### src/rtl/alu_issue_stage.sv
// ID->EX issue stage: decodes a LEGv8 ALU/load/store word into an operand bundle behind a 2-entry skid buffer.
// Optional ILLEGAL_CNT_EN adds a saturating illegal_count output; in_ready depends only on registered state.
module alu_issue_stage #(
    parameter int DATA_W = 64
`ifdef ILLEGAL_CNT_EN
    , parameter int CNT_W = 16
`endif
) (
    input  logic              clk,
    input  logic              reset,
    input  logic              flush,
    input  logic              in_valid,
    output logic              in_ready,
    input  logic [31:0]       in_instr,
    input  logic [DATA_W-1:0] in_rn_data,
    input  logic [DATA_W-1:0] in_rm_data,
    input  logic [DATA_W-1:0] in_rt_data,
    output logic              out_valid,
    input  logic              out_ready,
    output logic [DATA_W-1:0] out_A,
    output logic [DATA_W-1:0] out_B,
    output logic [2:0]        out_ALUOp,
    output logic [4:0]        out_rd,
    output logic              out_reg_write,
    output logic              out_mem_read,
    output logic              out_mem_write,
    output logic [DATA_W-1:0] out_st_data,
    output logic              illegal
`ifdef ILLEGAL_CNT_EN
    , output logic [CNT_W-1:0] illegal_count
`endif
);

    typedef struct packed {
        logic [DATA_W-1:0] a;
        logic [DATA_W-1:0] b;
        logic [2:0]        op;
        logic [4:0]        rd;
        logic              rw;
        logic              mr;
        logic              mw;
        logic [DATA_W-1:0] st;
    } entry_t;

    typedef enum logic [1:0] {EMPTY, ONE, TWO} state_t;

    state_t state_q, state_d;
    entry_t main_q, skid_q, dec;
    logic   dec_legal;
    logic   acc_ok, out_xfer, take_illegal;
    logic   load_main, load_skid, move_skid;

    always_comb begin
        dec       = '0;
        dec_legal = 1'b1;
        dec.a     = in_rn_data;
        dec.rd    = in_instr[4:0];
        case (in_instr[31:21])
            11'b10001011000: begin dec.op = 3'b000; dec.b = in_rm_data; dec.rw = 1'b1; end
            11'b11001011000: begin dec.op = 3'b001; dec.b = in_rm_data; dec.rw = 1'b1; end
            11'b10001010000: begin dec.op = 3'b010; dec.b = in_rm_data; dec.rw = 1'b1; end
            11'b10101010000: begin dec.op = 3'b011; dec.b = in_rm_data; dec.rw = 1'b1; end
            11'b11010011011: begin dec.op = 3'b101; dec.b = DATA_W'(in_instr[15:10]); dec.rw = 1'b1; end
            11'b11010011010: begin dec.op = 3'b100; dec.b = DATA_W'(in_instr[15:10]); dec.rw = 1'b1; end
            11'b11111000010: begin
                dec.b  = {{(DATA_W-9){in_instr[20]}}, in_instr[20:12]};
                dec.rw = 1'b1;
                dec.mr = 1'b1;
            end
            11'b11111000000: begin
                dec.b  = {{(DATA_W-9){in_instr[20]}}, in_instr[20:12]};
                dec.mw = 1'b1;
                dec.st = in_rt_data;
            end
            default: begin
                // Immediate forms only decode ten opcode bits; bit 21 belongs to imm12.
                if (in_instr[31:22] == 10'b1001000100) begin
                    dec.b  = DATA_W'(in_instr[21:10]);
                    dec.rw = 1'b1;
                end else if (in_instr[31:22] == 10'b1101000100) begin
                    dec.op = 3'b001;
                    dec.b  = DATA_W'(in_instr[21:10]);
                    dec.rw = 1'b1;
                end else begin
                    dec_legal = 1'b0;
                end
            end
        endcase
    end

    assign in_ready     = (state_q != TWO);
    assign out_valid    = (state_q != EMPTY);
    assign out_xfer     = out_valid && out_ready;
    assign acc_ok       = in_valid && in_ready && dec_legal && !flush;
    assign take_illegal = in_valid && in_ready && !dec_legal && !flush;

    always_comb begin
        state_d   = state_q;
        load_main = 1'b0;
        load_skid = 1'b0;
        move_skid = 1'b0;
        case (state_q)
            EMPTY: if (acc_ok) begin state_d = ONE; load_main = 1'b1; end
            ONE: begin
                if (acc_ok && out_xfer) load_main = 1'b1;
                else if (acc_ok) begin state_d = TWO; load_skid = 1'b1; end
                else if (out_xfer) state_d = EMPTY;
            end
            TWO: if (out_xfer) begin state_d = ONE; move_skid = 1'b1; end
            default: state_d = EMPTY;
        endcase
        if (flush) begin
            state_d   = EMPTY;
            load_main = 1'b0;
            load_skid = 1'b0;
            move_skid = 1'b0;
        end
    end

    always_ff @(posedge clk or posedge reset) begin
        if (reset) begin
            state_q <= EMPTY;
            main_q  <= '0;
            skid_q  <= '0;
            illegal <= 1'b0;
        end else begin
            state_q <= state_d;
            if (load_main)      main_q <= dec;
            else if (move_skid) main_q <= skid_q;
            if (load_skid)      skid_q <= dec;
            illegal <= take_illegal;
        end
    end

`ifdef ILLEGAL_CNT_EN
    always_ff @(posedge clk or posedge reset) begin
        if (reset)
            illegal_count <= '0;
        else if (take_illegal && (illegal_count != {CNT_W{1'b1}}))
            illegal_count <= illegal_count + CNT_W'(1);
    end
`endif

    assign out_A         = main_q.a;
    assign out_B         = main_q.b;
    assign out_ALUOp     = main_q.op;
    assign out_rd        = main_q.rd;
    assign out_reg_write = main_q.rw;
    assign out_mem_read  = main_q.mr;
    assign out_mem_write = main_q.mw;
    assign out_st_data   = main_q.st;

endmodule

### config.mk
export PLATFORM = ihp-sg13g2
export DESIGN_NAME = alu_issue_stage
export DESIGN_NICKNAME = d
export VERILOG_FILES = /design/src/rtl/alu_issue_stage.sv
export SDC_FILE = /design/constraint.sdc
export NUM_CORES = 1
export LEC_CHECK = 0
export BUFFER_PORTS_ARGS = -buffer_cell sg13g2_buf_4
export CORE_MARGIN = 24
export CORE_UTILIZATION = 35
export CTS_BUF_LIST = sg13g2_buf_4 sg13g2_buf_8
export CTS_CLUSTER_SIZE = 8
export DETAILED_ROUTE_END_ITERATION = 6
export GPL_TIMING_DRIVEN = 0
export PLACE_DENSITY = 0.62
export SYNTH_ARGS = -nofsm -noshare
export SYNTH_HDL_FRONTEND = slang
export SYNTH_SLANG_ARGS = --single-unit
### constraint.sdc
create_clock -name clk -period 10.4 [get_ports clk]
set_input_delay 2.08 -clock clk [delete_from_list [all_inputs] [get_ports clk]]
set_output_delay 2.08 -clock clk [all_outputs]
set_load 0.01 [all_outputs]
Word level (Yosys, flattened, before mapping)
Index checks and enable logic that the tools add are counted.
{"block": "op_classes", "n_reduce_logical": 19, "div": 0, "bitwise": 0, "n_addsub": 0, "n_eq_ne": 17, "shift": 0, "magnitude_cmp": 0, "n_mul": 0, "mux": 30}
{"operator": "two-way mux 203 bit", "count": 2}
{"operator": "one-hot mux 64 bit (3 select lines)", "count": 1}
{"operator": "equality test 11 bit, second input constant", "count": 8}
{"operator": "two-way mux 65 bit", "count": 1}
{"operator": "equality test 10 bit, second input constant", "count": 2}
{"operator": "one-hot mux 3 bit (6 select lines)", "count": 1}
{"operator": "two-way mux 15 bit", "count": 1}
{"operator": "two-way mux 1 bit", "count": 13}
{"operator": "two-way mux 12 bit", "count": 1}
{"operator": "two-way mux 2 bit", "count": 6}
{"operator": "inequality test 3 bit, second input constant", "count": 3}
{"operator": "OR reduction 8 bit", "count": 1}
{"operator": "logical AND 1 bit", "count": 7}
{"operator": "OR reduction 7 bit", "count": 1}
{"operator": "one-hot mux 2 bit (3 select lines)", "count": 1}
{"operator": "inequality test 4 bit, second input constant", "count": 1}
{"operator": "one-hot mux 1 bit (2 select lines)", "count": 2}
{"operator": "AND reduction 4 bit", "count": 1}
{"operator": "nonzero test 2 bit", "count": 2}
{"operator": "OR reduction 2 bit", "count": 2}
{"operator": "OR reduction 4 bit", "count": 1}
{"operator": "two-way mux 3 bit", "count": 1}
{"operator": "OR reduction 3 bit", "count": 1}
{"operator": "equality test 2 x 1 -> 1 bit, second input constant", "count": 1}
{"operator": "other kinds (4)", "count": 5}
{"block": "word_totals", "reg_bits": 409, "elab_cells": 84, "mem_count": 0, "in_bits": 229, "out_inout_bits": 206, "latchBits": 0, "romBits": 0, "ram_bits": 0}

Logic depth before layout (Yosys ltp)
Gate-level depths: netlist of run 1.
{"block": "logic_depth", "ltp_word": 11, "depth_mapped": 12}

Worst setup path after synthesis of run 1
OpenSTA, ideal clock, no wires.
{"block": "synth_timing", "path_kind": "input to register", "from": "input in_instr[23]", "to": "register main_q, in the netlist out_B[0]", "arrival_time_ns": 3.242, "path_buffers": 5, "slack_ns": 7.036, "path_stages": 10, "path_cell_list": "nand2b_2 -> or2_1 -> buf_1 -> or3_1 -> buf_4 -> a221oi_1 -> buf_8 -> buf_8 -> buf_8 -> mux2_1"}
{"block": "synth_via", "elab_chain_len": 11, "elab_cells_between_ends": 29, "cone_classes": "10 x eq/ne; 11 x mux; 8 x reduce/logical"}
{"element": "from (decl)", "line": "14", "source": "input logic [31:0] in_instr,"}
{"element": "equality test 10 bit", "line": "80", "source": "end else if (in_instr[31:22] == 10'b1101000100) begin"}
{"element": "two-way mux 1 bit", "line": "80"}
{"element": "two-way mux 1 bit", "line": "77", "source": "if (in_instr[31:22] == 10'b1001000100) begin"}
{"element": "two-way mux 1 bit", "line": "58", "source": "case (in_instr[31:21])"}
{"element": "logical AND 1 bit (2 in series)", "line": "94", "source": "assign acc_ok = in_valid && in_ready && dec_legal && !flush;"}
{"element": "logical AND 1 bit", "line": "105", "source": "if (acc_ok && out_xfer) load_main = 1'b1;"}
{"element": "two-way mux 1 bit", "line": "105"}
{"element": "one-hot mux 1 bit (2 select lines)", "line": "102", "source": "case (state_q)"}
{"element": "two-way mux 1 bit", "line": "112", "source": "if (flush) begin"}
{"element": "two-way mux 203 bit or nonzero test 2 bit (tied branches)"}
{"element": "to (signal assigned)", "line": "129", "source": "else if (move_skid) main_q <= skid_q;"}
{"element": "to (decl)", "line": "48", "source": "entry_t main_q, skid_q, dec;"}
Parallel ways exist; a longest one is shown, timed or not.
A chain may end at the register's enable or synchronous reset.

Worst setup path after layout of run 1
{"block": "layout_timing", "from": "input in_instr[23]", "to": "register main_q, in the netlist out_A[10]"}
{"block": "layout_via", "elab_chain_len": 11, "elab_cells_between_ends": 23, "cone_classes": "10 x eq/ne; 8 x mux; 5 x reduce/logical"}
{"element": "equality test 10 bit", "line": "80"}
{"element": "two-way mux 1 bit", "line": "80"}
{"element": "two-way mux 1 bit", "line": "77"}
{"element": "two-way mux 1 bit (*)", "line": "58"}
{"element": "logical AND 1 bit (*) (2 in series)", "line": "94"}
{"element": "logical AND 1 bit", "line": "105"}
{"element": "two-way mux 1 bit", "line": "105"}
{"element": "one-hot mux 1 bit (2 select lines) (*)", "line": "102"}
{"element": "two-way mux 1 bit (*)", "line": "112"}
{"element": "two-way mux 203 bit or nonzero test 2 bit (tied branches)"}
Every way passes the cells marked *; elsewhere a longest branch is shown, timed or not.

==> summary.md, run 1 <==
| Metric | Value |
|---|---|
| WL Metal4 | 903 um |
| Vias in the first global route | 15300 |
| Total core area | 0.0994 sq mm |
| Net Count, Synth | 1721 |
| Cell Area, Synth | 0.0352 sq mm |
| Hold Path Class | register to register |
| DRT Pass-1 Iters | 4 |
| Share of layout cells above drive strength 1 | 27.8% |
| Post-route ant nets | 0 |
| Max-fanout violation count | 0 |
| Slowest stage delay, CP | 0.33 ns |
| CTS root buffer | buf_8 |
| Outcome | finished, final reports clean |
| FF+latch area | 0.0200 sq mm |
| Final setup viols | 0 |
| Worst slew pin tran | 0.626 ns |
| Crit start category | input port |
| Post-CTS setup buffers | 0 |
| CTS buffer count | 61 |
| VDD IR max | 1420 uV |
| Clk sinks | 409 |
| Gr ovfl total | 0 |
| Clk Latency, worst-skew pair | 0.35 ns |
| First-pass GRT wire length | 131000 um |
| Clock Skews | 0.0168 ns |
| CP dominant cell by count | buf_1 |
| Initial Utilization | 35.4% |
| Number of register bits inferred by synthesis | 409 |
| Setup Crit Path Kind | input port to register |
| Crit-path slowest cell | buf_1 |
| DRC | 0 |
| Warnings, synthesis | 1 |
| Wire length on Metal3 | 43300 um |
| Max cap viols | 0 |
| RSZ-0062 raised after global routing | false |
| Register area share after synthesis | 56.9% |
| Syn Area/Cell | 23.6 sq um |
| Final hold viol count | 0 |
| Die extent in x | 365 um |
| TritonCTS clock tree | built |
| Slew Limit Fails | 0 |
| Leak Pwr | 3.81 uW |
| Post-cts resize count | 0 |
| Hold buffers post-CTS | 0 |
| Clock slew at reported path FFs | 0.03 ns |
| Dpl hpwl | 74400 um |
| WL Metal2 | 47600 um |
| H-tree depth | 3 |
| Initial drt markers | 669 |
| Relative slew slack | 75.0% |
| Fin crit share | 40.9% |
| Final #Nets | 2378 |
| Area grow syn2layout | 25.4% |
| Die height | 365 um |
| Largest net degree at the start of global routing | 11 |
| Die area | 0.133 sq mm |
| Data arrival time of the worst path | 4.46 ns |
| Tapcell Cnt | 0 |
| Fillers | 5674 |
| Main flop type after synthesis | dfrbpq_1 |
| Placement Rows | 83 |
| Syn Inst Count | 1492 |
| F_max | 0.235 GHz |
| WHS | 0.317 ns |
| GRT Util Overall | 8.83% |
| Routed wire per std cell | 42.6 um |
| WL final | 91900 um |
| CP Cell Sequence | buf_4 > nand2b_2 > or2_1 > buf_1 > or3_1 > buf_4 > a221oi_1 > buf_8 > buf_1 > buf_8 > buf_1 > buf_8 > buf_1 > o21ai_1 |
| Via count | 13600 |
| Antenna cells | 0 |
| Via/cell ratio | 6.29 |
| IO buf count | 424 |
| CP max FO | 8 |
| Distinct cells, synth | 29 |
| Pwr per Cell Area | 71.1 mW/mm^2 |
| Final GP Congestion | 0.610 |
| CP Capture Type | register |
| # IOs | 435 |
| Initial antenna violation count | 0 |
| Multi-input logic area | 0.0130 sq mm |
| Setup tns final | 0 ns |
| Crit path required time | 10.61 ns |
| Tmin final | 4.25 ns |
| Max clock buf depth | 3 |
==> metal layers <==
layer	global-route usage [%]	vias up	part of all wire [%]
Metal1	-	6890	-
Metal2	20.8	6541	52
Metal3	14.9	121	47
Metal4	0.108	2	0.98
Metal5	0.0179	-	0.053
==> area by class of cell <==
| class | count | area share, % |
|---|---|---|
| multi-input combinational | 949 | 29.3 |
| timing repair buffer | 594 | 16.7 |
| inverter | 15 | 0.189 |
| sequential | 409 | 45.3 |
| buffer | 119 | 4.83 |
| clock inverter | 3 | 0.0411 |
| clock buffer | 66 | 3.52 |
==> layout by cell type, fill, tap and decap left out, types with 3 or more instances in the layout <==
cell / count
a21o_1: 53
a21oi_1: 77
a22oi_1: 13
and2_1: 70
buf_1: 185
buf_16: 17
buf_2: 47
buf_4: 437
buf_8: 93
dfrbpq_1: 409
inv_1: 16
mux2_1: 467
nand2_1: 80
nand2b_1: 4
nor2_1: 9
nor2b_1: 72
nor3_1: 3
o21ai_1: 82
or2_1: 5
==> critical path: cells and delay by family <==
family	cells	cell delay, ns
buffers and inverters	9	1.58
AOI/OAI and AO/OA	2	0.34
and+or+nand+nor	3	0.46
==> per-stage QoR <==
stage          util, %  cell area, sq um  worst slack (ns)  instances  power, uW
6_report          44.5             44200              6.15       2155       3140
3_3_place_gp      41.6             41400             -1.77       1916       2340
2_1_floorplan        -             35200              1.23       1492       2240
5_1_grt           44.5             44200              5.96       2155       3210
3_5_place_dp      42.9             42600              5.70       2084       2280
4_1_cts           44.4             44200              6.08       2153       3150
==> Yosys cell counts, types with 3 or more instances <==
cell type  instances  area, sq um
mux2_1           467         8470
dfrbpq_1         409        20000
o21ai_1           82          744
nand2_1           80          581
a21oi_1           77          699
nor2b_1           72          653
and2_1            70          635
a21o_1            53          673
buf_2             47          426
buf_8             27          637
buf_16            17          771
buf_1             15          109
inv_1             14         76.2
a22oi_1           13          141
buf_4             13          189
nor2_1             9         65.3
or2_1              5         45.4
nand2b_1           4         36.3
nor3_1             3         27.2
==> where the power goes <==
part	internal (uW)	total [uW]	switching, uW
logic	63.1	116	52.2
registers	2140	2140	4.38
clock network	468	880	409
==> worst paths after layout <==
| path | depth (start not counted) | slack [ns] | endpoint | from |
|---|---|---|---|---|
| min reg2reg | 1 | 0.32 | skid_q[199] | skid_q[199] |
| max | 14 | 6.15 | out_A[10] | in_instr[23] |
| max reg2reg | 11 | 8.23 | out_st_data[10] | state_q[1] |
| min | 1 | 0.32 | skid_q[199] | skid_q[199] |
| max in group asynchronous | 7 | 7.09 | out_st_data[22] | reset |
| min in group asynchronous | 3 | 2.32 | skid_q[7] | reset |
==> logic make-up after synthesis <==
kind of cell	synth area share, %
muxes	24.1
AOI/OAI and AO/OA	6.45
DFF	56.9
buffers and inverters	6.29
and+or+nand+nor	6.31
==> sequential cells by signal, summed over array words and instances (netlist names) <==
signal         cells
skid_q           203
out_A             64
out_B             64
out_st_data       64
out_rd             5
out_ALUOp          3
state_q            2
illegal            1
out_mem_read       1
out_mem_write      1
out_reg_write      1
No activity file was read; power rests on OpenSTA's default activity.
==> run 2: changes to the inputs <==
--- a/config.mk
+++ b/config.mk
@@ -5,6 +5,7 @@
 export SDC_FILE = /design/constraint.sdc
 export NUM_CORES = 1
 export LEC_CHECK = 0
+export ABC_AREA = 1
 export BUFFER_PORTS_ARGS = -buffer_cell sg13g2_buf_4
 export CORE_MARGIN = 24
 export CORE_UTILIZATION = 35
@@ -12,7 +13,7 @@
 export CTS_CLUSTER_SIZE = 8
 export DETAILED_ROUTE_END_ITERATION = 6
 export GPL_TIMING_DRIVEN = 0
-export PLACE_DENSITY = 0.62
+export PLACE_DENSITY = 0.6
 export SYNTH_ARGS = -nofsm -noshare
 export SYNTH_HDL_FRONTEND = slang
 export SYNTH_SLANG_ARGS = --single-unit
==> constraint.sdc (replaced) <==
create_clock -name clk -period 4.2 [get_ports clk]
set_input_delay 0.84 -clock clk [delete_from_list [all_inputs] [get_ports clk]]
set_output_delay 0.84 -clock clk [all_outputs]
set_load 0.01 [all_outputs]
==> run 2 against run 1 <==
Total power increased to 2.7 times the previous value. Largest cell class unchanged. Final cell count increased by 56%. First-iteration DRC count increased by 65%. Highest routed layer unchanged. Routed wire length increased by 30%. Non-clock buffer count increased by 234. Critical path type unchanged.
==> summary.md, run 2 <==
| Metric | Value |
|---|---|
| Outcome | finished, final reports clean |
| Share of layout cells above drive strength 1 | 34.0% (+6.2 points) |
| Warnings, synthesis | 1 (unchanged) |
| Post-route ant nets | 0 (unchanged) |
| Clk Latency, worst-skew pair | 0.35 ns (about the same) |
| Fin crit share | 74.9% |
| Register area share after synthesis | 48.5% (-8.4 points) |
| Crit start category | input port |
| Dpl hpwl | 98700 um (+33%) |
| Clk sinks | 409 (unchanged) |
| Worst-case reg-to-reg path depth | 16 (+5) |
| Top post-synthesis cells by area | dfrbpq_1, nand2_2, nand2_1 |
| Largest net degree at the start of global routing | 9 (-2) |
| Final setup viols | 0 (unchanged) |
| Max cap viols | 0 (unchanged) |
| Hold Path Depth | 2 (+1) |
| WL final | 119000 um (+30%) |
| Die extent in x | 391 um (+7.2%) |
| Commonest non-fill, non-tap cells in the layout | nand2_1, buf_4, nand2_2 |
| Distinct cells, synth | 24 (-17%) |
| DRC | 0 (unchanged) |
| Final #Nets | 3578 (+50%) |
| Commonest non-fill, non-tap cell in the layout | nand2_1 |
| Gr ovfl total | 0 (unchanged) |
| Setup tns final | 0 ns (unchanged) |
| Main flop type after synthesis | dfrbpq_1 |
| First-pass GRT wire length | 172000 um (+32%) |
| Synth area leader | dfrbpq_1 |
| Setup slack after layout | 1.06 ns (-5.09 ns) |
| Post-cts resize count | 0 (unchanged) |
| Die height | 391 um (+7.2%) |
| RSZ-0062 raised after global routing | false |
| Setup Crit Path Kind | input port to register |
| Max clock buf depth | 3 (unchanged) |
| RR Startpoint | state_q[1] |
| DRT Pass-1 Iters | 5 (+1) |
| Final GP Congestion | 0.606 (-0.77%) |
| Cell Area, Synth | 0.0413 sq mm (+17%) |
| Total core area | 0.117 sq mm (+17%) |
| H-tree depth | 3 (unchanged) |
| # IOs | 435 (unchanged) |
| Tapcell Cnt | 0 (unchanged) |
| Data arrival time of the worst path | 3.38 ns (-1.08 ns) |
| Via count | 20400 (+51%) |
| Hold Path Class | register to register |
| CTS root buffer | buf_8 |
| Die area | 0.153 sq mm (+15%) |
| Syn Inst Count | 2569 (+72%) |
| Worst setup path startpoint | in_instr[26] |
| Max-fanout violation count | 0 (unchanged) |
| Final hold viol count | 0 (unchanged) |
| Leak Pwr | 4.47 uW (+17%) |
| F_max | 0.318 GHz |
| Crit path required time | 4.43 ns (-6.18 ns) |
| Placement Rows | 90 (+8.4%) |
| Most common library cells after synthesis | nand2_1, nand2_2, dfrbpq_1 |
| Vias in the first global route | 21600 (+41%) |
| Net Count, Synth | 2798 (+63%) |
| Tmin final | 3.14 ns |
| VDD IR max | 5870 uV (+310%) |
| IO buf count | 428 (+0.94%) |
| Post-CTS setup buffers | 0 (unchanged) |
| Clock Skews | 0.0164 ns (-0.000378 ns) |
| Setup WS pre-CTS | 0.629 ns (-5.07 ns) |
| Slew Limit Fails | 0 (unchanged) |
| Pwr per Cell Area | 163 mW/mm^2 (+130%) |
| Max reg flops | 203 (unchanged) |
| Relative slew slack | 68.1% (-7.0 points) |
| Syn Area/Cell | 16.1 sq um (-32%) |
| Post-synth top area share | 48.5% (-8.4 points) |
| Cell count after placement | 3286 (+58%) |
| Final Non-Filler Cells | 3353 (+56%) |
| Antenna cells | 0 (unchanged) |
| Area grow syn2layout | 23.9% |
| Via/cell ratio | 6.10 (-3.1%) |
| GRT Util Overall | 9.88% (+1.0 points) |
| Worst slew pin tran | 0.801 ns (+0.175 ns) |
| Routed wire per std cell | 35.6 um (-17%) |
| Most numerous cell in the Yosys netlist | nand2_1 |
| TritonCTS clock tree | built |
| Number of register bits inferred by synthesis | 409 (unchanged) |
| Min-delay src | skid_q[75] |
| Initial drt markers | 1105 (+65%) |
| Initial Utilization | 35.4% (-0.067 points) |
| CTS buffer count | 61 (unchanged) |
| CP Capture Type | register |
| Clock slew at reported path FFs | 0.03 ns (about the same) |
| Hold buffers post-CTS | 0 (unchanged) |
| Biggest register | skid_q |
| Fillers | 7087 (+25%) |
| Initial antenna violation count | 2 (+2) |
| CP max FO | 8 (unchanged) |
[run 2: cell count changes after synthesis, moves of 59 or more]
cell	previous run	this run
nand2_2	0	451
and2_1	70	1
o21ai_1	82	205
inv_1	14	94
nand4_1	1	205
nand2_1	80	648
nor2b_1	72	13
nand3_1	2	210
mux2_1	467	0
[run 2: layout make-up]
type	count	area [sq um]	area share (%)
clock buffer	65	1530	3.00
timing repair buffer	717	8310	16.2
inverter	97	539	1.05
buffer	230	4000	7.83
clock inverter	2	23.6	0.0461
sequential	409	20000	39.2
multi-input combinational	1833	16700	32.7
[run 2: cell families after synthesis]
logic type | after synthesis | synth area share (%)
AO/OA/AOI/OAI | 275 | 6.19
flip-flops | 409 | 48.5
buffers and inverters | 327 | 11.0
AND/OR/NAND/NOR | 1558 | 34.3
[run 2: layer usage]
layer	global-route usage (%)	routed length [um]
Metal2	22.3	59100
Metal3	17.4	57800
Metal4	0.237	2360
Metal5	0	23
[run 2: power breakdown]
part | internal [uW] | switching [uW]
Clock | 1140 | 1050
Combinational | 334 | 282
Sequential | 5480 | 64.7
[run 2: worst paths after layout]
| check | slack (ns) | to |
|---|---|---|
| max in group asynchronous | 2.25 | out_B[33] |
| min in group asynchronous | 0.93 | skid_q[137] |
| worst max-delay path | 1.06 | out_st_data[32] |
| worst max register to register | 1.66 | out_st_data[32] |
| worst min register to register | 0.29 | skid_q[75] |
| worst min-delay path | 0.29 | skid_q[75] |
[run 2: worst max-delay path, cell delays in order]
cell,delay (ns)
buf_4,0.07
inv_2,0.04
nand2_1,0.06
nor3_2,0.04
nand2_1,0.03
buf_2,0.14
nor2b_2,0.15
nand2_2,0.12
nand3_1,0.06
buf_2,0.09
buf_8,0.08
buf_1,0.33
buf_8,0.18
buf_1,0.41
buf_4,0.24
buf_1,0.19
nand3_1,0.16
nand2_1,0.08
nand2_2,0.04
[run 2: per-stage QoR]
stage	cell area (sq um)	hold WS [ns]	power (uW)	util, %
after detailed placement	49600	0.279	6230	42.5
after floorplan	41300	0.267	5820	-
after global routing	51200	0.301	8570	43.8
final	51200	0.288	8360	43.8
after global placement	47500	0.277	6230	40.7
after CTS	51200	0.289	8380	43.8
==> run 3: changes to the inputs <==
==> constraint.sdc (replaced) <==
create_clock -name clk -period 3 [get_ports clk]
set_input_delay 0.6 -clock clk [delete_from_list [all_inputs] [get_ports clk]]
set_output_delay 0.6 -clock clk [all_outputs]
set_load 0.01 [all_outputs]
==> run 3 against run 2 <==
First-iteration DRC count shrank 4.1%. Total power grew 40%. Via count is essentially flat. Largest power group unchanged. Non-clock buffer count is the same. Highest routed layer unchanged. Critical path depth grew 1. Hold slack is essentially flat. Register-to-register slack lost 1.2 ns. Critical endpoint is now out_B[60]. Routed wire length is essentially flat. Sequential cell count is the same. Sequential share of layout area is essentially flat. Clock power grew 40%.
==> summary.md, run 3 (synthesis gave the netlist of run 2 again) <==
| Metric | Value |
|---|---|
| Max clock buf depth | 3 (unchanged) |
| Placement Rows | 90 (unchanged) |
| Setup tns final | 0 ns (unchanged) |
| Initial Utilization | 35.4% (unchanged) |
| Leak Pwr | 4.47 uW (about the same) |
| Min-delay src | skid_q[75] |
| IO buf count | 428 (unchanged) |
| VDD IR max | 8220 uV (+40%) |
| Commonest non-fill, non-tap cells in the layout | nand2_1, buf_4, nand2_2 |
| Worst Path Buf+Inv | 8 (-2) |
| Total core area | 0.117 sq mm (unchanged) |
| Post-route ant nets | 0 (unchanged) |
| Hold Path Class | register to register |
| Via count | 20400 (-0.039%) |
| Final setup viols | 0 (unchanged) |
| RSZ-0062 raised after global routing | false |
| CP max FO | 8 (unchanged) |
| WHS | 0.287 ns (-0.000338 ns) |
| Clk Latency, worst-skew pair | 0.35 ns (about the same) |
| Fillers | 7085 (-0.028%) |
| FF+latch area | 0.0200 sq mm (unchanged) |
| CTS root buffer | buf_8 |
| CP Cell Sequence | buf_4 > nor2_2 > nand2_2 > nor2_2 > nand2_2 > nand2_2 > buf_8 > nor2b_2 > nand2_2 > nand4_1 > buf_4 > nand2_2 > buf_8 > buf_16 > buf_1 > buf_16 > buf_1 > nand2_2 > nand2_2 > nand2_2 |
| Biggest register | skid_q |
| Pwr per Cell Area | 229 mW/mm^2 (+40%) |
| Commonest non-fill, non-tap cell in the layout | nand2_1 |
| Antenna cells | 0 (unchanged) |
| CP Capture Type | register |
| Hold Path Depth | 2 (unchanged) |
| Multi-input logic area | 0.0167 sq mm (unchanged) |
| Worst-case reg-to-reg path depth | 16 (unchanged) |
| Max cap viols | 0 (unchanged) |
| WL Metal2 | 58900 um (-0.30%) |
| Outcome | finished, final reports clean |
| Clk sinks | 409 (unchanged) |
| Worst slew pin tran | 0.800 ns (-0.000150 ns) |
| Wire length on Metal3 | 57700 um (about the same) |
| Gr ovfl total | 0 (unchanged) |
| Setup Crit Path Kind | input port to register |
| Clock slew at reported path FFs | 0.04 ns (about the same) |
| Largest net degree at the start of global routing | 9 (unchanged) |
| Max-fanout violation count | 0 (unchanged) |
| Hold EP | skid_q[75] |
| Slew Limit Fails | 0 (unchanged) |
| Crit start category | input port |
| Die height | 391 um (unchanged) |
| WL final | 119000 um (about the same) |
| Initial drt markers | 1060 (-4.1%) |
| Routed wire per std cell | 35.6 um (about the same) |
| Data arrival time of the worst path | 3.04 ns (-0.34 ns) |
| Dpl hpwl | 98700 um (unchanged) |
| Final #Nets | 3578 (unchanged) |
| Max reg flops | 203 (unchanged) |
| Slowest stage delay, CP | 0.60 ns (+0.19 ns) |
| Final GP Congestion | 0.606 (unchanged) |
| Post-CTS setup buffers | 0 (unchanged) |
| TritonCTS clock tree | built |
| CP dominant cell by count | nand2_2 |
| GRT Util Overall | 9.88% (unchanged) |
| Tapcell Cnt | 0 (unchanged) |
| Tmin final | 2.81 ns |
| Crit-path slowest cell | buf_1 |
| DRT Pass-1 Iters | 5 (unchanged) |
| Reg2reg end | out_B[60] |
| DRC | 0 (unchanged) |
| Initial antenna violation count | 2 (unchanged) |
| Via/cell ratio | 6.09 (about the same) |
| Overall power consumption | 11700 uW (+40%) |
| Vias in the first global route | 21600 (unchanged) |
| Relative slew slack | 68.1% (about the same) |
| Share of layout cells above drive strength 1 | 34.1% (+0.089 points) |
| # IOs | 435 (unchanged) |
| Die area | 0.153 sq mm (unchanged) |
| Fin crit share | 93.7% |
| RR Startpoint | state_q[0] |
| Clock Skews | 0.0179 ns (+0.00147 ns) |
| Area grow syn2layout | 23.9% (about the same) |
| Die extent in x | 391 um (unchanged) |
| Family with the most delay on the worst path | buffers and inverters |
| FF-to-FF setup slack | 0.49 ns (-1.17 ns) |
| WL Metal4 | 2560 um (+8.5%) |
| Critical Path Stages | 20 (+1) |
| Crit path required time | 3.23 ns (-1.20 ns) |
| Final hold viol count | 0 (unchanged) |
| First-pass GRT wire length | 172000 um (unchanged) |
| F_max | 0.356 GHz |
| CTS buffer count | 61 (unchanged) |
| H-tree depth | 3 (unchanged) |
==> run 3: changes by cell type in the layout (fill, tap and decap cells not counted) <==
cell   change
buf_1      -3
buf_2      +3
==> run 3: worst max-delay path by stage <==
stage	start	to	slack, ns
6_report	in_instr[23]	out_B[60]	0.19
5_1_grt	in_instr[23]	out_B[15]	0.004
3_3_place_gp	reset	skid_q[181]	-0.75
4_1_cts	in_instr[26]	out_st_data[32]	0.06
3_5_place_dp	in_instr[26]	out_st_data[32]	-0.33
2_1_floorplan	reset	illegal	0.43
==> run 3: repair_timing <==
action | 4_1_cts | 5_1_grt
endpoints found under the setup margin | 0 | 98
hold endpoints to repair | 0 | 0
hold buffers | 0 | 0
gates resized for setup | 0 | 3
==> run 3: metal layers <==
metal | GRT usage, % | share of wire, % | vias to the layer above
Metal5 | 0 | 0.070 | -
Metal4 | 0.237 | 2.1 | 8
Metal3 | 17.4 | 48 | 412
Metal2 | 22.3 | 49 | 9621
Metal1 | - | - | 10400
==> run 3: layout make-up <==
| cell class | count | area share [%] |
|---|---|---|
| Sequential cell | 409 | 39.2 |
| Multi-Input combinational cell | 1833 | 32.7 |
| Inverter | 97 | 1.05 |
| Buffer | 230 | 7.83 |
| Clock inverter | 2 | 0.0461 |
| Timing Repair Buffer | 717 | 16.3 |
| Clock buffer | 65 | 3.00 |
==> run 3: stage by stage <==
stage	setup WS (ns)	std cells	area (sq um)	utilization, %
final	0.190	3353	51200	43.8
after global routing	0.00389	3353	51200	43.8
after CTS	0.0607	3353	51200	43.8
after detailed placement	-0.331	3286	49600	42.5
after global placement	-0.754	2997	47500	40.7
after floorplan	0.427	2569	41300	-
==> run 3: worst reg2reg max path: stages (launching register included) <==
cell      delay [ns]
dfrbpq_1        0.17
buf_2           0.10
nor2_1          0.05
inv_1           0.08
nand3_1         0.11
inv_1           0.10
nand4_1         0.15
buf_4           0.13
nand2_2         0.04
buf_8           0.10
buf_16          0.09
buf_1           0.60
buf_16          0.24
buf_1           0.25
nand2_2         0.12
nand2_2         0.05
nand2_2         0.04
==> run 3: report_power, final <==
group          total (uW)  switching [uW]  internal (uW)
Sequential           7770            90.4           7680
Clock                3070            1470           1600
Combinational         863             396            467
